--- config.mk ---
export PLATFORM = ihp-sg13g2
export DESIGN_NAME = serial_alu_sequencer_flat
export DESIGN_NICKNAME = d
export VERILOG_FILES = /design/src/rtl/alu_pkg.sv /design/src/rtl/serial_alu_sequencer_if.sv /design/src/rtl/serial_alu_sequencer_bitslice.sv /design/src/rtl/serial_alu_sequencer.sv /design/src/flat_wrapper.sv
export SDC_FILE = /design/constraint.sdc
export NUM_CORES = 1
export LEC_CHECK = 0
export BUFFER_PORTS_ARGS = -buffer_cell sg13g2_buf_2
export CORE_ASPECT_RATIO = 1.2
export CORE_MARGIN = 35
export CORE_UTILIZATION = 45
export CTS_CLUSTER_DIAMETER = 100
export DETAILED_ROUTE_END_ITERATION = 8
export GPL_ROUTABILITY_DRIVEN = 0
export PLACE_DENSITY = 0.76
export RECOVER_POWER = 100
export SETUP_SLACK_MARGIN = 0.2
export SYNTH_ARGS = -nofsm -noshare
export SYNTH_HDL_FRONTEND = slang
export SYNTH_HIERARCHICAL = 1
export SYNTH_SLANG_ARGS = --single-unit
--- constraint.sdc ---
create_clock -name clk -period 1.4 [get_ports clk]
set_clock_uncertainty 0.05 [all_clocks]
set_input_delay 0.35 -clock clk [delete_from_list [all_inputs] [get_ports clk]]
set_output_delay 0.35 -clock clk [all_outputs]
set_load 0.02 [all_outputs]
--- src/rtl/alu_pkg.sv ---
// Shared ALU definitions: operation encoding, legality check and the
// sequencer state type used by the bit-serial engine.
package alu_pkg;

  typedef enum logic [2:0] {
    ALU_PASS_B = 3'b000,
    ALU_ADD    = 3'b010,
    ALU_SUB    = 3'b011,
    ALU_AND    = 3'b100,
    ALU_OR     = 3'b101,
    ALU_XOR    = 3'b110
  } alu_op_t;

  typedef enum logic [1:0] {
    IDLE,
    RUN,
    DONE
  } seq_state_t;

  // 001 and 111 have no defined slice behaviour and must never reach it.
  function automatic logic is_legal_op(input logic [2:0] code);
    return !(code == 3'b001 || code == 3'b111);
  endfunction

endpackage

--- src/rtl/serial_alu_sequencer_if.sv ---
// Request/response bundle of the bit-serial ALU: operation request in,
// busy/done handshake plus result and flags out.
interface serial_alu_sequencer_if #(parameter int WIDTH = 64);
  logic             start;
  logic [2:0]       cntrl;
  logic [WIDTH-1:0] A;
  logic [WIDTH-1:0] B;
  logic             busy;
  logic             done;
  logic [WIDTH-1:0] result;
  logic             negative;
  logic             zero;
  logic             overflow;
  logic             carry_out;

  modport master (
    output start, cntrl, A, B,
    input  busy, done, result, negative, zero, overflow, carry_out
  );

  modport slave (
    input  start, cntrl, A, B,
    output busy, done, result, negative, zero, overflow, carry_out
  );
endinterface

--- src/rtl/serial_alu_sequencer_bitslice.sv ---
// One-bit ALU slice: full adder with optional B inversion for subtract,
// plus bitwise AND/OR/XOR and pass-B.
module bitSlice import alu_pkg::*; (
  input  logic    a,
  input  logic    b,
  input  logic    cin,
  input  alu_op_t cntrl,
  output logic    result,
  output logic    cout
);

  logic b_eff;

  always_comb begin
    // NOTE: every output gets a default before the case so no path can infer a latch.
    result = 1'b0;
    cout   = 1'b0;
    b_eff  = (cntrl == ALU_SUB) ? ~b : b;
    case (cntrl)
      ALU_PASS_B: result = b;
      ALU_ADD, ALU_SUB: begin
        result = a ^ b_eff ^ cin;
        cout   = (a & b_eff) | (cin & (a ^ b_eff));
      end
      ALU_AND: result = a & b;
      ALU_OR:  result = a | b;
      ALU_XOR: result = a ^ b;
      default: result = 1'b0;
    endcase
  end

endmodule

--- src/rtl/serial_alu_sequencer.sv ---
// Bit-serial ALU: one WIDTH-bit operation over WIDTH RUN cycles through a
// single bitSlice, LSB first, with ARM-style N/Z/V/C flags.
module serial_alu_sequencer import alu_pkg::*; #(
  parameter int WIDTH = 64
) (
  input logic                  clk,
  input logic                  reset_n,
  serial_alu_sequencer_if.slave bus
);

  localparam int CW = $clog2(WIDTH + 1);
  localparam logic [CW-1:0] LAST_BIT = CW'(WIDTH - 1);
  localparam logic [CW-1:0] END_CNT  = CW'(WIDTH);

  seq_state_t       state;
  logic [WIDTH-1:0] a_sh, b_sh, r_sh;
  alu_op_t          op;
  logic             carry, carry_msb_in;
  logic [CW-1:0]    cnt;
  logic             slice_res, slice_cout, arith;

  logic             busy_q, done_q, neg_q, zero_q, ovf_q, cout_q;
  logic [WIDTH-1:0] result_q;

  bitSlice u_slice (
    .a      (a_sh[0]),
    .b      (b_sh[0]),
    .cin    (carry),
    .cntrl  (op),
    .result (slice_res),
    .cout   (slice_cout)
  );

  assign arith = (op == ALU_ADD) || (op == ALU_SUB);

  // NOTE: non-blocking assignments throughout so every register samples pre-edge values.
  always_ff @(posedge clk or negedge reset_n) begin
    if (!reset_n) begin
      state        <= IDLE;
      a_sh         <= '0;
      b_sh         <= '0;
      r_sh         <= '0;
      op           <= ALU_PASS_B;
      carry        <= 1'b0;
      carry_msb_in <= 1'b0;
      cnt          <= '0;
      busy_q       <= 1'b0;
      done_q       <= 1'b0;
      result_q     <= '0;
      neg_q        <= 1'b0;
      zero_q       <= 1'b0;
      ovf_q        <= 1'b0;
      cout_q       <= 1'b0;
    end else begin
      case (state)
        IDLE: begin
          if (bus.start) begin
            state  <= RUN;
            busy_q <= 1'b1;
            a_sh   <= bus.A;
            r_sh   <= '0;
            cnt    <= '0;
            carry  <= (bus.cntrl == ALU_SUB);
            // Illegal codes degrade to pass-B of zero so the slice never sees them.
            if (is_legal_op(bus.cntrl)) begin
              op   <= alu_op_t'(bus.cntrl);
              b_sh <= bus.B;
            end else begin
              op   <= ALU_PASS_B;
              b_sh <= '0;
            end
          end
        end
        RUN: begin
          if (cnt == END_CNT) begin
            state    <= DONE;
            done_q   <= 1'b1;
            result_q <= r_sh;
            neg_q    <= r_sh[WIDTH-1];
            zero_q   <= (r_sh == '0);
            ovf_q    <= arith & (carry_msb_in ^ carry);
            cout_q   <= arith & carry;
          end else begin
            a_sh  <= a_sh >> 1;
            b_sh  <= b_sh >> 1;
            r_sh  <= {slice_res, r_sh[WIDTH-1:1]};
            carry <= slice_cout;
            cnt   <= cnt + 1'b1;
            if (cnt == LAST_BIT) carry_msb_in <= carry;
          end
        end
        DONE: begin
          state  <= IDLE;
          done_q <= 1'b0;
          busy_q <= 1'b0;
        end
        default: state <= IDLE;
      endcase
    end
  end

  assign bus.busy      = busy_q;
  assign bus.done      = done_q;
  assign bus.result    = result_q;
  assign bus.negative  = neg_q;
  assign bus.zero      = zero_q;
  assign bus.overflow  = ovf_q;
  assign bus.carry_out = cout_q;

endmodule

--- src/flat_wrapper.sv ---
// flat-port wrapper written by rule: the top's interface ports become plain ports
module serial_alu_sequencer_flat import alu_pkg::*;
#(
  parameter int WIDTH = 64
)
  (clk, reset_n, bus_start, bus_cntrl, bus_A, bus_B, bus_busy, bus_done, bus_result, bus_negative, bus_zero, bus_overflow, bus_carry_out);
  serial_alu_sequencer_if #(.WIDTH(WIDTH)) bus_i ();
  input logic clk;
  input logic reset_n;
  input wire logic [$bits(bus_i.start)-1:0] bus_start;
  input wire logic [$bits(bus_i.cntrl)-1:0] bus_cntrl;
  input wire logic [$bits(bus_i.A)-1:0] bus_A;
  input wire logic [$bits(bus_i.B)-1:0] bus_B;
  output wire logic [$bits(bus_i.busy)-1:0] bus_busy;
  output wire logic [$bits(bus_i.done)-1:0] bus_done;
  output wire logic [$bits(bus_i.result)-1:0] bus_result;
  output wire logic [$bits(bus_i.negative)-1:0] bus_negative;
  output wire logic [$bits(bus_i.zero)-1:0] bus_zero;
  output wire logic [$bits(bus_i.overflow)-1:0] bus_overflow;
  output wire logic [$bits(bus_i.carry_out)-1:0] bus_carry_out;
  assign bus_i.start = bus_start;
  assign bus_i.cntrl = bus_cntrl;
  assign bus_i.A = bus_A;
  assign bus_i.B = bus_B;
  assign bus_busy = bus_i.busy;
  assign bus_done = bus_i.done;
  assign bus_result = bus_i.result;
  assign bus_negative = bus_i.negative;
  assign bus_zero = bus_i.zero;
  assign bus_overflow = bus_i.overflow;
  assign bus_carry_out = bus_i.carry_out;
  serial_alu_sequencer #(.WIDTH(WIDTH)) u_core (.clk(clk), .reset_n(reset_n), .bus(bus_i));
endmodule
==> metrics.txt, run 1 <==
GRT Resource Usage Total=7.38%; Die Y=315 µm; largest family of logic cells by synthesized area=compound AO/OA/AOI/OAI gates; Max-slew headroom=88.7%; Seq cells post-synth=275; gr busiest metal=Metal2; PnR worst setup slack=87.9 ps; pin count of the biggest net entering global routing=9; final count of negative-setup-slack endpoints=0; Top-Level Pins=204; Most used DFF post-synth=dfrbpq_1; GR Layer Usage Metal3=11.9%; DRT Pass-1 Iters=4; die width=274 µm; root buffer cell=buf_8; vias=10,508; Clock Path Buffers=3; CTS buffer count=44; initial DRC count=737; Metal4 Track Usage GR=0.114%; fin area=0.0308 mm²; R2R Setup Slk=90 ps; placed standard-cell area=0.0252 mm²; Compound-Gate Fraction of Synth Area=15.8%; Layout area overhead=37.5%; Least-Margin Pin Slew=282 ps; Area contributors post-synth=dfrbpq_1 60%, o21ai_1 9.4%, nand2_1 6.4%; mux share of post-synthesis cell area=2.75%; post-synth cell types=31; Tcrit/Tclk final=93.7%; pins over their fanout limit=0; synth warn=5; r2r startpoint=u_core/state[0]; Critical Path Source=u_core/state[0]; Diodes inserted=0; die footprint=0.0861 mm²; PD cells=1050 mW/mm²; initial antenna violation count=0; Critical Path AT=1410 ps; achievable frequency=0.762 GHz; drt total wl=53,800 µm; sequential area share after synthesis=60.1%; Simple-Gate Fraction of Synth Area=13.0%; GR Layer Usage Metal2=18.2%; layout cell share with drive strength beyond 1=29.9%; Vias/cell=6.50; RSZ-0062 raised after global routing=true; clock period minus worst slack=1310 ps; CP Capture Type=flop; tap cells=0; Syn Std Cell Area=0.0224 mm²; Setup CP Type=flop to flop; synthesized area per cell=18.9 µm²; FF-to-FF End=u_core/b_sh[46]; fin. max-slew vios=0; GRT Residual Overflow=0; core area=0.0485 mm²; WL per Instance=33.3 µm; Pleak=1440 nW; status=finished, final reports clean; final hold violation count=0; worst setup path endpoint=u_core/b_sh[46]; Critical Path RT=1500 ps; clock slew at reported path FFs=30 ps; TritonCTS clock tree=done; post-place setup slack=-103 ps; hold bufs inserted after CTS=0; global-route wire length before repair=74,700 µm; Setup crit start kind=flop; Mapped Nets=1,319; CTS Sinks=275; cell taking the most area after synthesis=dfrbpq_1; Post-Synthesis Cells=1,185; Residual DRC=0; Port-buffer cells=203; class of the worst hold path=input port to flop; Worst VDD drop=23,900 µV; Nets=1,747; vias in the first global route=10,172; effective utilization at floorplan=46.3%; worst skew pair latency=310 ps; post-DP HPWL=36,900 µm; htree depth=3; top cell type's share of synthesized area=60.1%; ANT nets after route=0; Max-Cap Viols=0; crit path max fanout=8; xor/xnor share of the synthesized area=0.453%; Worst Reg-to-Reg Cells=9; FP Rows=63
[per-layer routing]
layer	part of all wire (%)	vias up	wire length (µm)
Metal2	53	4977	28600
Metal5	0	-	0
Metal4	3.4	0	1820
Metal3	44	339	23400
Metal1	-	5192	-
[flip-flops by register name (all words and copies together), names as in the netlist]
register              flops
u_core/a_sh              64
u_core/b_sh              64
u_core/r_sh              64
u_core/bus.result        63
u_core/cnt                7
u_core/op                 3
u_core/state              2
u_core/bus.busy           1
u_core/bus.carry_out      1
u_core/bus.done           1
u_core/bus.negative       1
u_core/bus.overflow       1
u_core/bus.zero           1
u_core/carry              1
u_core/carry_msb_in       1
[cells by family (layout without fill, tap and decap cells)]
logic type,Yosys count,after routing
compound gates,374,374
simple gates,354,354
xor+xnor,7,7
flops,275,275
buf+inv,141,573
mux,34,34
[cell usage after synthesis (4+ instances only)]
master and count:
nor4_1 17, and2_1 64, nand4_1 8, buf_2 6, nand2b_1 7, buf_8 37, o21ai_1 232, a22oi_1 68
mux2_1 34, nor2_1 9, buf_4 15, xor2_1 4, nand2_1 199, buf_1 33, dfrbpq_1 275, a21oi_1 69
nand3_1 40, inv_1 46
[placed cells by master, fill, tap and decap left out]
cell type / n
nand4_1: 8
nor2_1: 7
nor4_2: 4
dfrbpq_2: 4
and4_1: 1
nand3_1: 40
a21oi_2: 3
buf_4: 20
dfrbpq_1: 271
nor3_2: 2
buf_16: 115
nor3_1: 3
inv_4: 1
a22oi_1: 68
nand2_2: 124
mux2_1: 34
nor4_1: 14
buf_2: 157
or3_1: 1
nand2_1: 75
nor2_2: 3
or2_2: 1
xor2_1: 4
xnor2_1: 3
inv_1: 46
nand2b_1: 7
a21oi_1: 68
buf_1: 185
and2_1: 64
o21ai_1: 232
buf_8: 49
a21o_1: 2
a221oi_1: 1
[worst max-delay path, cell delays in order (launching register included)]
cell      delay [ps]
dfrbpq_1         210
inv_1             60
nor2_2           150
a21oi_2          100
buf_8            110
buf_16            90
buf_16            80
buf_16            80
buf_16            80
o21ai_1          140
[area by class of cell]
cell class | instances | area [µm²]
inverter | 47 | 261
multi-input combinational | 769 | 7670
fill | 2175 | 17600
clock buffer | 50 | 2070
timing repair buffer | 476 | 7360
sequential | 275 | 13500
[timing repair]
action / 4_1_cts / 5_1_grt
gates cloned: 0 / 0
hold endpoints to repair: 0 / 0
pin swaps: 9 / 35
endpoints found under the setup margin: 264 / 264
resized for setup: 227 / 180
setup buffers: 20 / 31
[worst min-delay path by stage]
| stage | startpoint | to | slack, ps | depth (start not counted) |
|---|---|---|---|---|
| after global placement | u_core/a_sh[49] | u_core/a_sh[49] | 220 | 2 |
| after CTS | bus_B[63] | u_core/b_sh[63] | 170 | 3 |
| after global routing | bus_B[63] | u_core/b_sh[63] | 160 | 3 |
| final | bus_B[63] | u_core/b_sh[63] | 200 | 3 |
| after detailed placement | u_core/a_sh[56] | u_core/a_sh[56] | 220 | 2 |
| after floorplan | u_core/a_sh[10] | u_core/a_sh[10] | 210 | 2 |
[metrics by stage]
step	std cells	util, %	hold slack (ps)	TNS [ps]	power [mW]
finish	1617	63.6	196	0	32.4
global route	1617	63.6	165	0	33.6
CTS	1586	60.7	168	0	30.5
detailed placement	1516	52.1	225	-3220	21.4
global placement	1513	52.0	220	-176	21.2
floorplan	1185	-	212	0	19.4
[where the power goes]
| part | internal, mW | switching [mW] |
|---|---|---|
| registers | 14.1 | 1.15 |
| logic | 5.74 | 4.34 |
| clock network | 4.71 | 2.33 |
No activity file was read; power rests on OpenSTA's default activity.
==> inputs of run 2 (changes only) <==
Settings changed: SYNTH_HIERARCHICAL 1 to default.
==> run 2 against run 1 <==
Effect of this change:
- final area fell by 6.7%
- synthesized area is 0.66% higher
- core utilization down 5.3 points
- critical path type unchanged
- largest cell class unchanged
- power grew 4.6%
- critical endpoint is now u_core.bus.result[32]
==> metrics.txt, run 2 <==
class of the worst hold path=input port to flop; fin area=0.0288 mm²; DRT Pass-1 Iters=4; RSZ-0062 raised after global routing=true; Clock Path Buffers=3; fin. max-slew vios=0; hold bufs inserted after CTS=0; Nets=1,706; Most used DFF post-synth=dfrbpq_1; root buffer cell=buf_8; worst skew pair latency=300 ps; tap cells=0; Pleak=1550 nW; Least-Margin Pin Slew=241 ps; CP Capture Type=flop; drt total wl=48,500 µm; layout cell share with drive strength beyond 1=20.6%; post-DP HPWL=36,400 µm; PD cells=1180 mW/mm²; Slowest cell on crit path=or2_1; die width=275 µm; core area=0.0494 mm²; commonest non-fill, non-tap cell in the layout=dfrbpq_1; GRT Residual Overflow=0; Post-Synthesis Cells=1,173; Critical Path, Cell by Cell=nor3_2 > nand4_1 > buf_2 > or2_1 > buf_16 > buf_16 > mux2_1; crit path max fanout=8; die footprint=0.0866 mm²; effective utilization at floorplan=45.8%; synthesized area per cell=19.3 µm²; Seq cells post-synth=275; Die Y=315 µm; Syn Std Cell Area=0.0226 mm²; Layout area overhead=27.5%; most used cell, CP=buf_16; clock period minus worst slack=1300 ps; Residual DRC=0; Hold WS=191 ps; Setup CP Type=flop to flop; largest family of logic cells by synthesized area=compound AO/OA/AOI/OAI gates; pins over their fanout limit=0; internal power=25.3 mW; FP Rows=64; switching part of the total=25.5%; final count of negative-setup-slack endpoints=0; htree depth=3; vias in the first global route=9,794; most frequent cells in the layout=273 x dfrbpq_1, 210 x o21ai_1, 188 x buf_1; register share of total power=49.5%; initial DRC count=630; Setup crit start kind=flop; TritonCTS clock tree=done; Max-Cap Viols=0; Vias/cell=6.12; top-count cell post-synth=dfrbpq_1; Top-Level Pins=204; xor/xnor share of the synthesized area=0.450%; Mapped Nets=1,307; Port-buffer cells=203; placed standard-cell area=0.0248 mm²; vias=9,648; WL per Instance=30.8 µm; Commonest cells post-synth=275 x dfrbpq_1, 210 x o21ai_1, 142 x nand2_1; global-route wire length before repair=70,900 µm; post-synth cell types=28; Simple-Gate Fraction of Synth Area=9.40%; post-place setup slack=-73.4 ps; CP max stage delay=220 ps; ANT nets after route=0; mux share of post-synthesis cell area=4.90%; cell taking the most area after synthesis=dfrbpq_1; sequential area share after synthesis=59.7%; PnR Total Power=33.9 mW; Switch Pwr=8.64 mW; status=finished, final reports clean; total negative slack=0 ps; clock power share=20.7%; PnR worst setup slack=103 ps; synth warn=1; Critical Path AT=1430 ps; Max-slew headroom=90.4%; Tcrit/Tclk final=92.6%; clock slew at reported path FFs=20 ps; initial antenna violation count=0; Worst VDD drop=24,200 µV; CTS buffer count=44; Diodes inserted=0; Comb power frac=29.8%; pin count of the biggest net entering global routing=9; Area contributors post-synth=dfrbpq_1 60%, o21ai_1 8.4%, mux2_1 4.9%; GRT Resource Usage Total=7.03%; CTS Sinks=275; achievable frequency=0.771 GHz; Critical Path RT=1530 ps; top cell type's share of synthesized area=59.7%; final hold violation count=0; Compound-Gate Fraction of Synth Area=14.7%
run 2: cell count changes after synthesis, sizes merged, moves of 13 or more:
cell,change
buf,-13
inv,+93
mux2,+27
nand2,-57
nand3,-35
o21ai,-22
run 2: final cells by class:
| cell class | instances | area (µm²) |
|---|---|---|
| Fill cell | 2427 | 20600 |
| Timing Repair Buffer | 434 | 5720 |
| Clock buffer | 50 | 2070 |
| Inverter | 140 | 791 |
| Multi-Input combinational cell | 677 | 6740 |
| Sequential cell | 275 | 13500 |
run 2: cell families (layout without fill, tap and decap cells):
kind of cell              Yosys count  after routing
and+or+nand+nor                   258            258
xor gates and xnor gates            7              7
muxes                              61             61
DFF                               275            275
buffers and inverters             221            624
AOI/OAI and AO/OA                 351            351
run 2: what timing repair did:
| item | 4_1_cts | 5_1_grt |
|---|---|---|
| cloned | 0 | 0 |
| resized for setup | 137 | 95 |
| setup buffers | 13 | 14 |
| setup endpoints to repair | 259 | 262 |
| endpoints found under the hold margin | 0 | 0 |
| pin swaps | 45 | 30 |
run 2: final timing paths:
check | slack, ps | end | cells after the start | startpoint
worst max register to register | 100 | u_core.bus.result[32] | 7 | u_core.cnt[0]
worst max-delay path | 100 | u_core.bus.result[32] | 7 | u_core.cnt[0]
max in group asynchronous | 300 | u_core.b_sh[47] | 4 | reset_n
worst min register to register | 230 | u_core.bus.carry_out | 2 | u_core.bus.carry_out
min in group asynchronous | 460 | u_core.a_sh[8] | 2 | reset_n
worst min-delay path | 190 | u_core.a_sh[63] | 3 | bus_A[63]
run 2: layer usage:
metal	wire [µm]	track usage [%]	part of all wire, %	up-vias
Metal1	-	-	-	4983
Metal2	27000	18.3	56	4481
Metal3	20100	10.6	41	184
Metal4	1360	0.129	2.8	0
Metal5	0	0	0	-
run 2: worst max-delay path, delay by kind of cell, from the launching register on:
kind	cells	cell delay (ps)
simple gates	3	450
buf+inv	3	340
flops	1	180
mux	1	140
run 2: power groups by stage:
stage | combinational [mW] | sequential, mW | clock [mW]
3_3_place_gp | 7.58 | 16.7 | 0
2_1_floorplan | 5.56 | 16.8 | 0
4_1_cts | 9.33 | 16.8 | 7.09
5_1_grt | 11.0 | 17.0 | 7.35
6_report | 10.1 | 16.8 | 7.01
3_5_place_dp | 7.85 | 16.8 | 0
run 2: per-stage QoR:
step,utilization (%),std cells
after detailed placement,50.3,1499
after CTS,57.2,1562
final,58.3,1576
after floorplan,-,1173
after global placement,50.2,1497
after global routing,58.3,1576
==> inputs of run 3 (changes only) <==
==> constraint.sdc (replaced) <==
create_clock -name clk -period 1.4 [get_ports clk]
set_clock_uncertainty 0.05 [all_clocks]
set_input_delay 0.28 -clock clk [delete_from_list [all_inputs] [get_ports clk]]
set_output_delay 0.28 -clock clk [all_outputs]
set_load 0.02 [all_outputs]
==> run 3 against run 2 <==
Effect of this change:
- sequential share of layout area fell by 3.0 points
- combinational power rose by 25%
- clock power grew 0.9%
- via count is 4.4% higher
- highest routed layer is now Metal5
- largest power group unchanged
- critical path type unchanged
- sequential power barely moved
- final cell count rose by 1.7%
==> metrics.txt, run 3 (synthesis gave the netlist of run 2 again) <==
crit path max fanout=3; final count of negative-setup-slack endpoints=0; achievable frequency=0.726 GHz; most frequent cells in the layout=271 x dfrbpq_1, 210 x o21ai_1, 180 x buf_1; initial DRC count=563; CTS buffer count=44; FP Rows=64; R2R Setup Slk=20 ps; ANT nets after route=0; Layout area overhead=36.2%; die footprint=0.0866 mm²; global-route wire length before repair=72,700 µm; Pleak=1490 nW; PD cells=1190 mW/mm²; Vias/cell=6.29; CP Capture Type=flop; Diodes inserted=0; FF-to-FF End=u_core.bus.busy; Die Y=315 µm; effective utilization at floorplan=45.8%; PnR worst setup slack=23.2 ps; Setup CP Type=flop to flop; hold bufs inserted after CTS=0; final hold violation count=0; initial antenna violation count=0; Least-Margin Pin Slew=259 ps; Max-Cap Viols=0; vias in the first global route=10,038; DRT Pass-1 Iters=4; Tcrit/Tclk final=98.3%; Residual DRC=0; tap cells=0; core area=0.0494 mm²; Critical Path RT=1530 ps; vias=10,076; GRT Resource Usage Total=7.11%; Worst VDD drop=13,900 µV; RSZ-0062 raised after global routing=true; clock period minus worst slack=1380 ps; r2r startpoint=u_core.state[0]; Hold Path End=u_core.a_sh[63]; status=finished, final reports clean; Top-Level Pins=204; Critical Path AT=1510 ps; fin. max-slew vios=0; clock slew at reported path FFs=30 ps; post-DP HPWL=36,500 µm; worst skew pair latency=310 ps; Max-slew headroom=89.7%; class of the worst hold path=input port to flop; Nets=1,733; Worst Hold Launch=bus_A[63]; pins over their fanout limit=0; drt total wl=51,800 µm; post-place setup slack=-137 ps; Port-buffer cells=203; GRT Residual Overflow=0; die width=275 µm; WL per Instance=32.3 µm; Fill cells=2,247; Setup crit start kind=flop; CTS Sinks=275; root buffer cell=buf_8; htree depth=3; Clock Path Buffers=3; total negative slack=0 ps; hold depth=3; pin count of the biggest net entering global routing=9; layout cell share with drive strength beyond 1=25.6%; commonest non-fill, non-tap cell in the layout=dfrbpq_1; TritonCTS clock tree=done; Worst Reg-to-Reg Cells=14
==> run 3: area by class of cell <==
type                       count  area, µm²  share of cell area (%)
sequential                   275      13500                    43.8
inverter                     140        791                    2.57
multi-input combinational    677       6920                    22.5
timing repair buffer         461       7510                    24.4
clock buffer                  50       2070                    6.73
==> run 3: worst max-delay path, stage by stage, from the launching register on <==
cell and delay [ps]:
dfrbpq_2 180, nand2b_1 100, buf_1 90, buf_1 80, buf_1 70, buf_1 60, buf_1 60, buf_1 70
buf_1 60, buf_1 70, buf_1 70, buf_2 80, buf_1 60, buf_1 70, a22oi_1 60
==> run 3: how the worst max path moves through the flow <==
stage | startpoint | end | slack [ps] | depth (start not counted)
detailed placement | bus_start | u_core.b_sh[37] | -140 | 10
finish | u_core.state[0] | u_core.bus.busy | 20 | 14
global placement | bus_start | u_core.b_sh[58] | 30 | 8
CTS | u_core.cnt[0] | u_core.b_sh[29] | 160 | 9
global route | u_core.state[0] | u_core.bus.busy | -40 | 14
floorplan | u_core.cnt[0] | u_core.bus.result[63] | 220 | 9
==> run 3: routing by layer <==
| metal | track usage, % | wire [µm] | part of all wire (%) |
|---|---|---|---|
| Metal4 | 0.119 | 1730 | 3.3 |
| Metal3 | 10.8 | 21000 | 41 |
| Metal5 | 0 | 17 | 0.033 |
| Metal2 | 18.4 | 29100 | 56 |
==> run 3: stage by stage <==
step | hold WS, ps | area (µm²) | util [%] | cells | total power [mW]
floorplan | 213 | 22600 | - | 1173 | 22.3
global placement | 221 | 25000 | 50.6 | 1492 | 24.3
detailed placement | 228 | 25000 | 50.7 | 1494 | 24.7
CTS | 63.8 | 28200 | 57.2 | 1576 | 32.8
global route | 68.7 | 30800 | 62.3 | 1603 | 38.1
finish | 101 | 30800 | 62.3 | 1603 | 36.6
==> run 3: report_power, final <==
| part | switching (mW) | total, mW | internal [mW] |
|---|---|---|---|
| clock network | 2.37 | 7.07 | 4.71 |
| registers | 1.47 | 16.8 | 15.4 |
| logic | 5.53 | 12.6 | 7.12 |
==> run 3: what timing repair did <==
item | in CTS | in global routing
setup endpoints to repair | 257 | 262
gates resized for setup | 112 | 272
pin swaps | 24 | 80
setup buffers | 32 | 27
cloned | 0 | 0
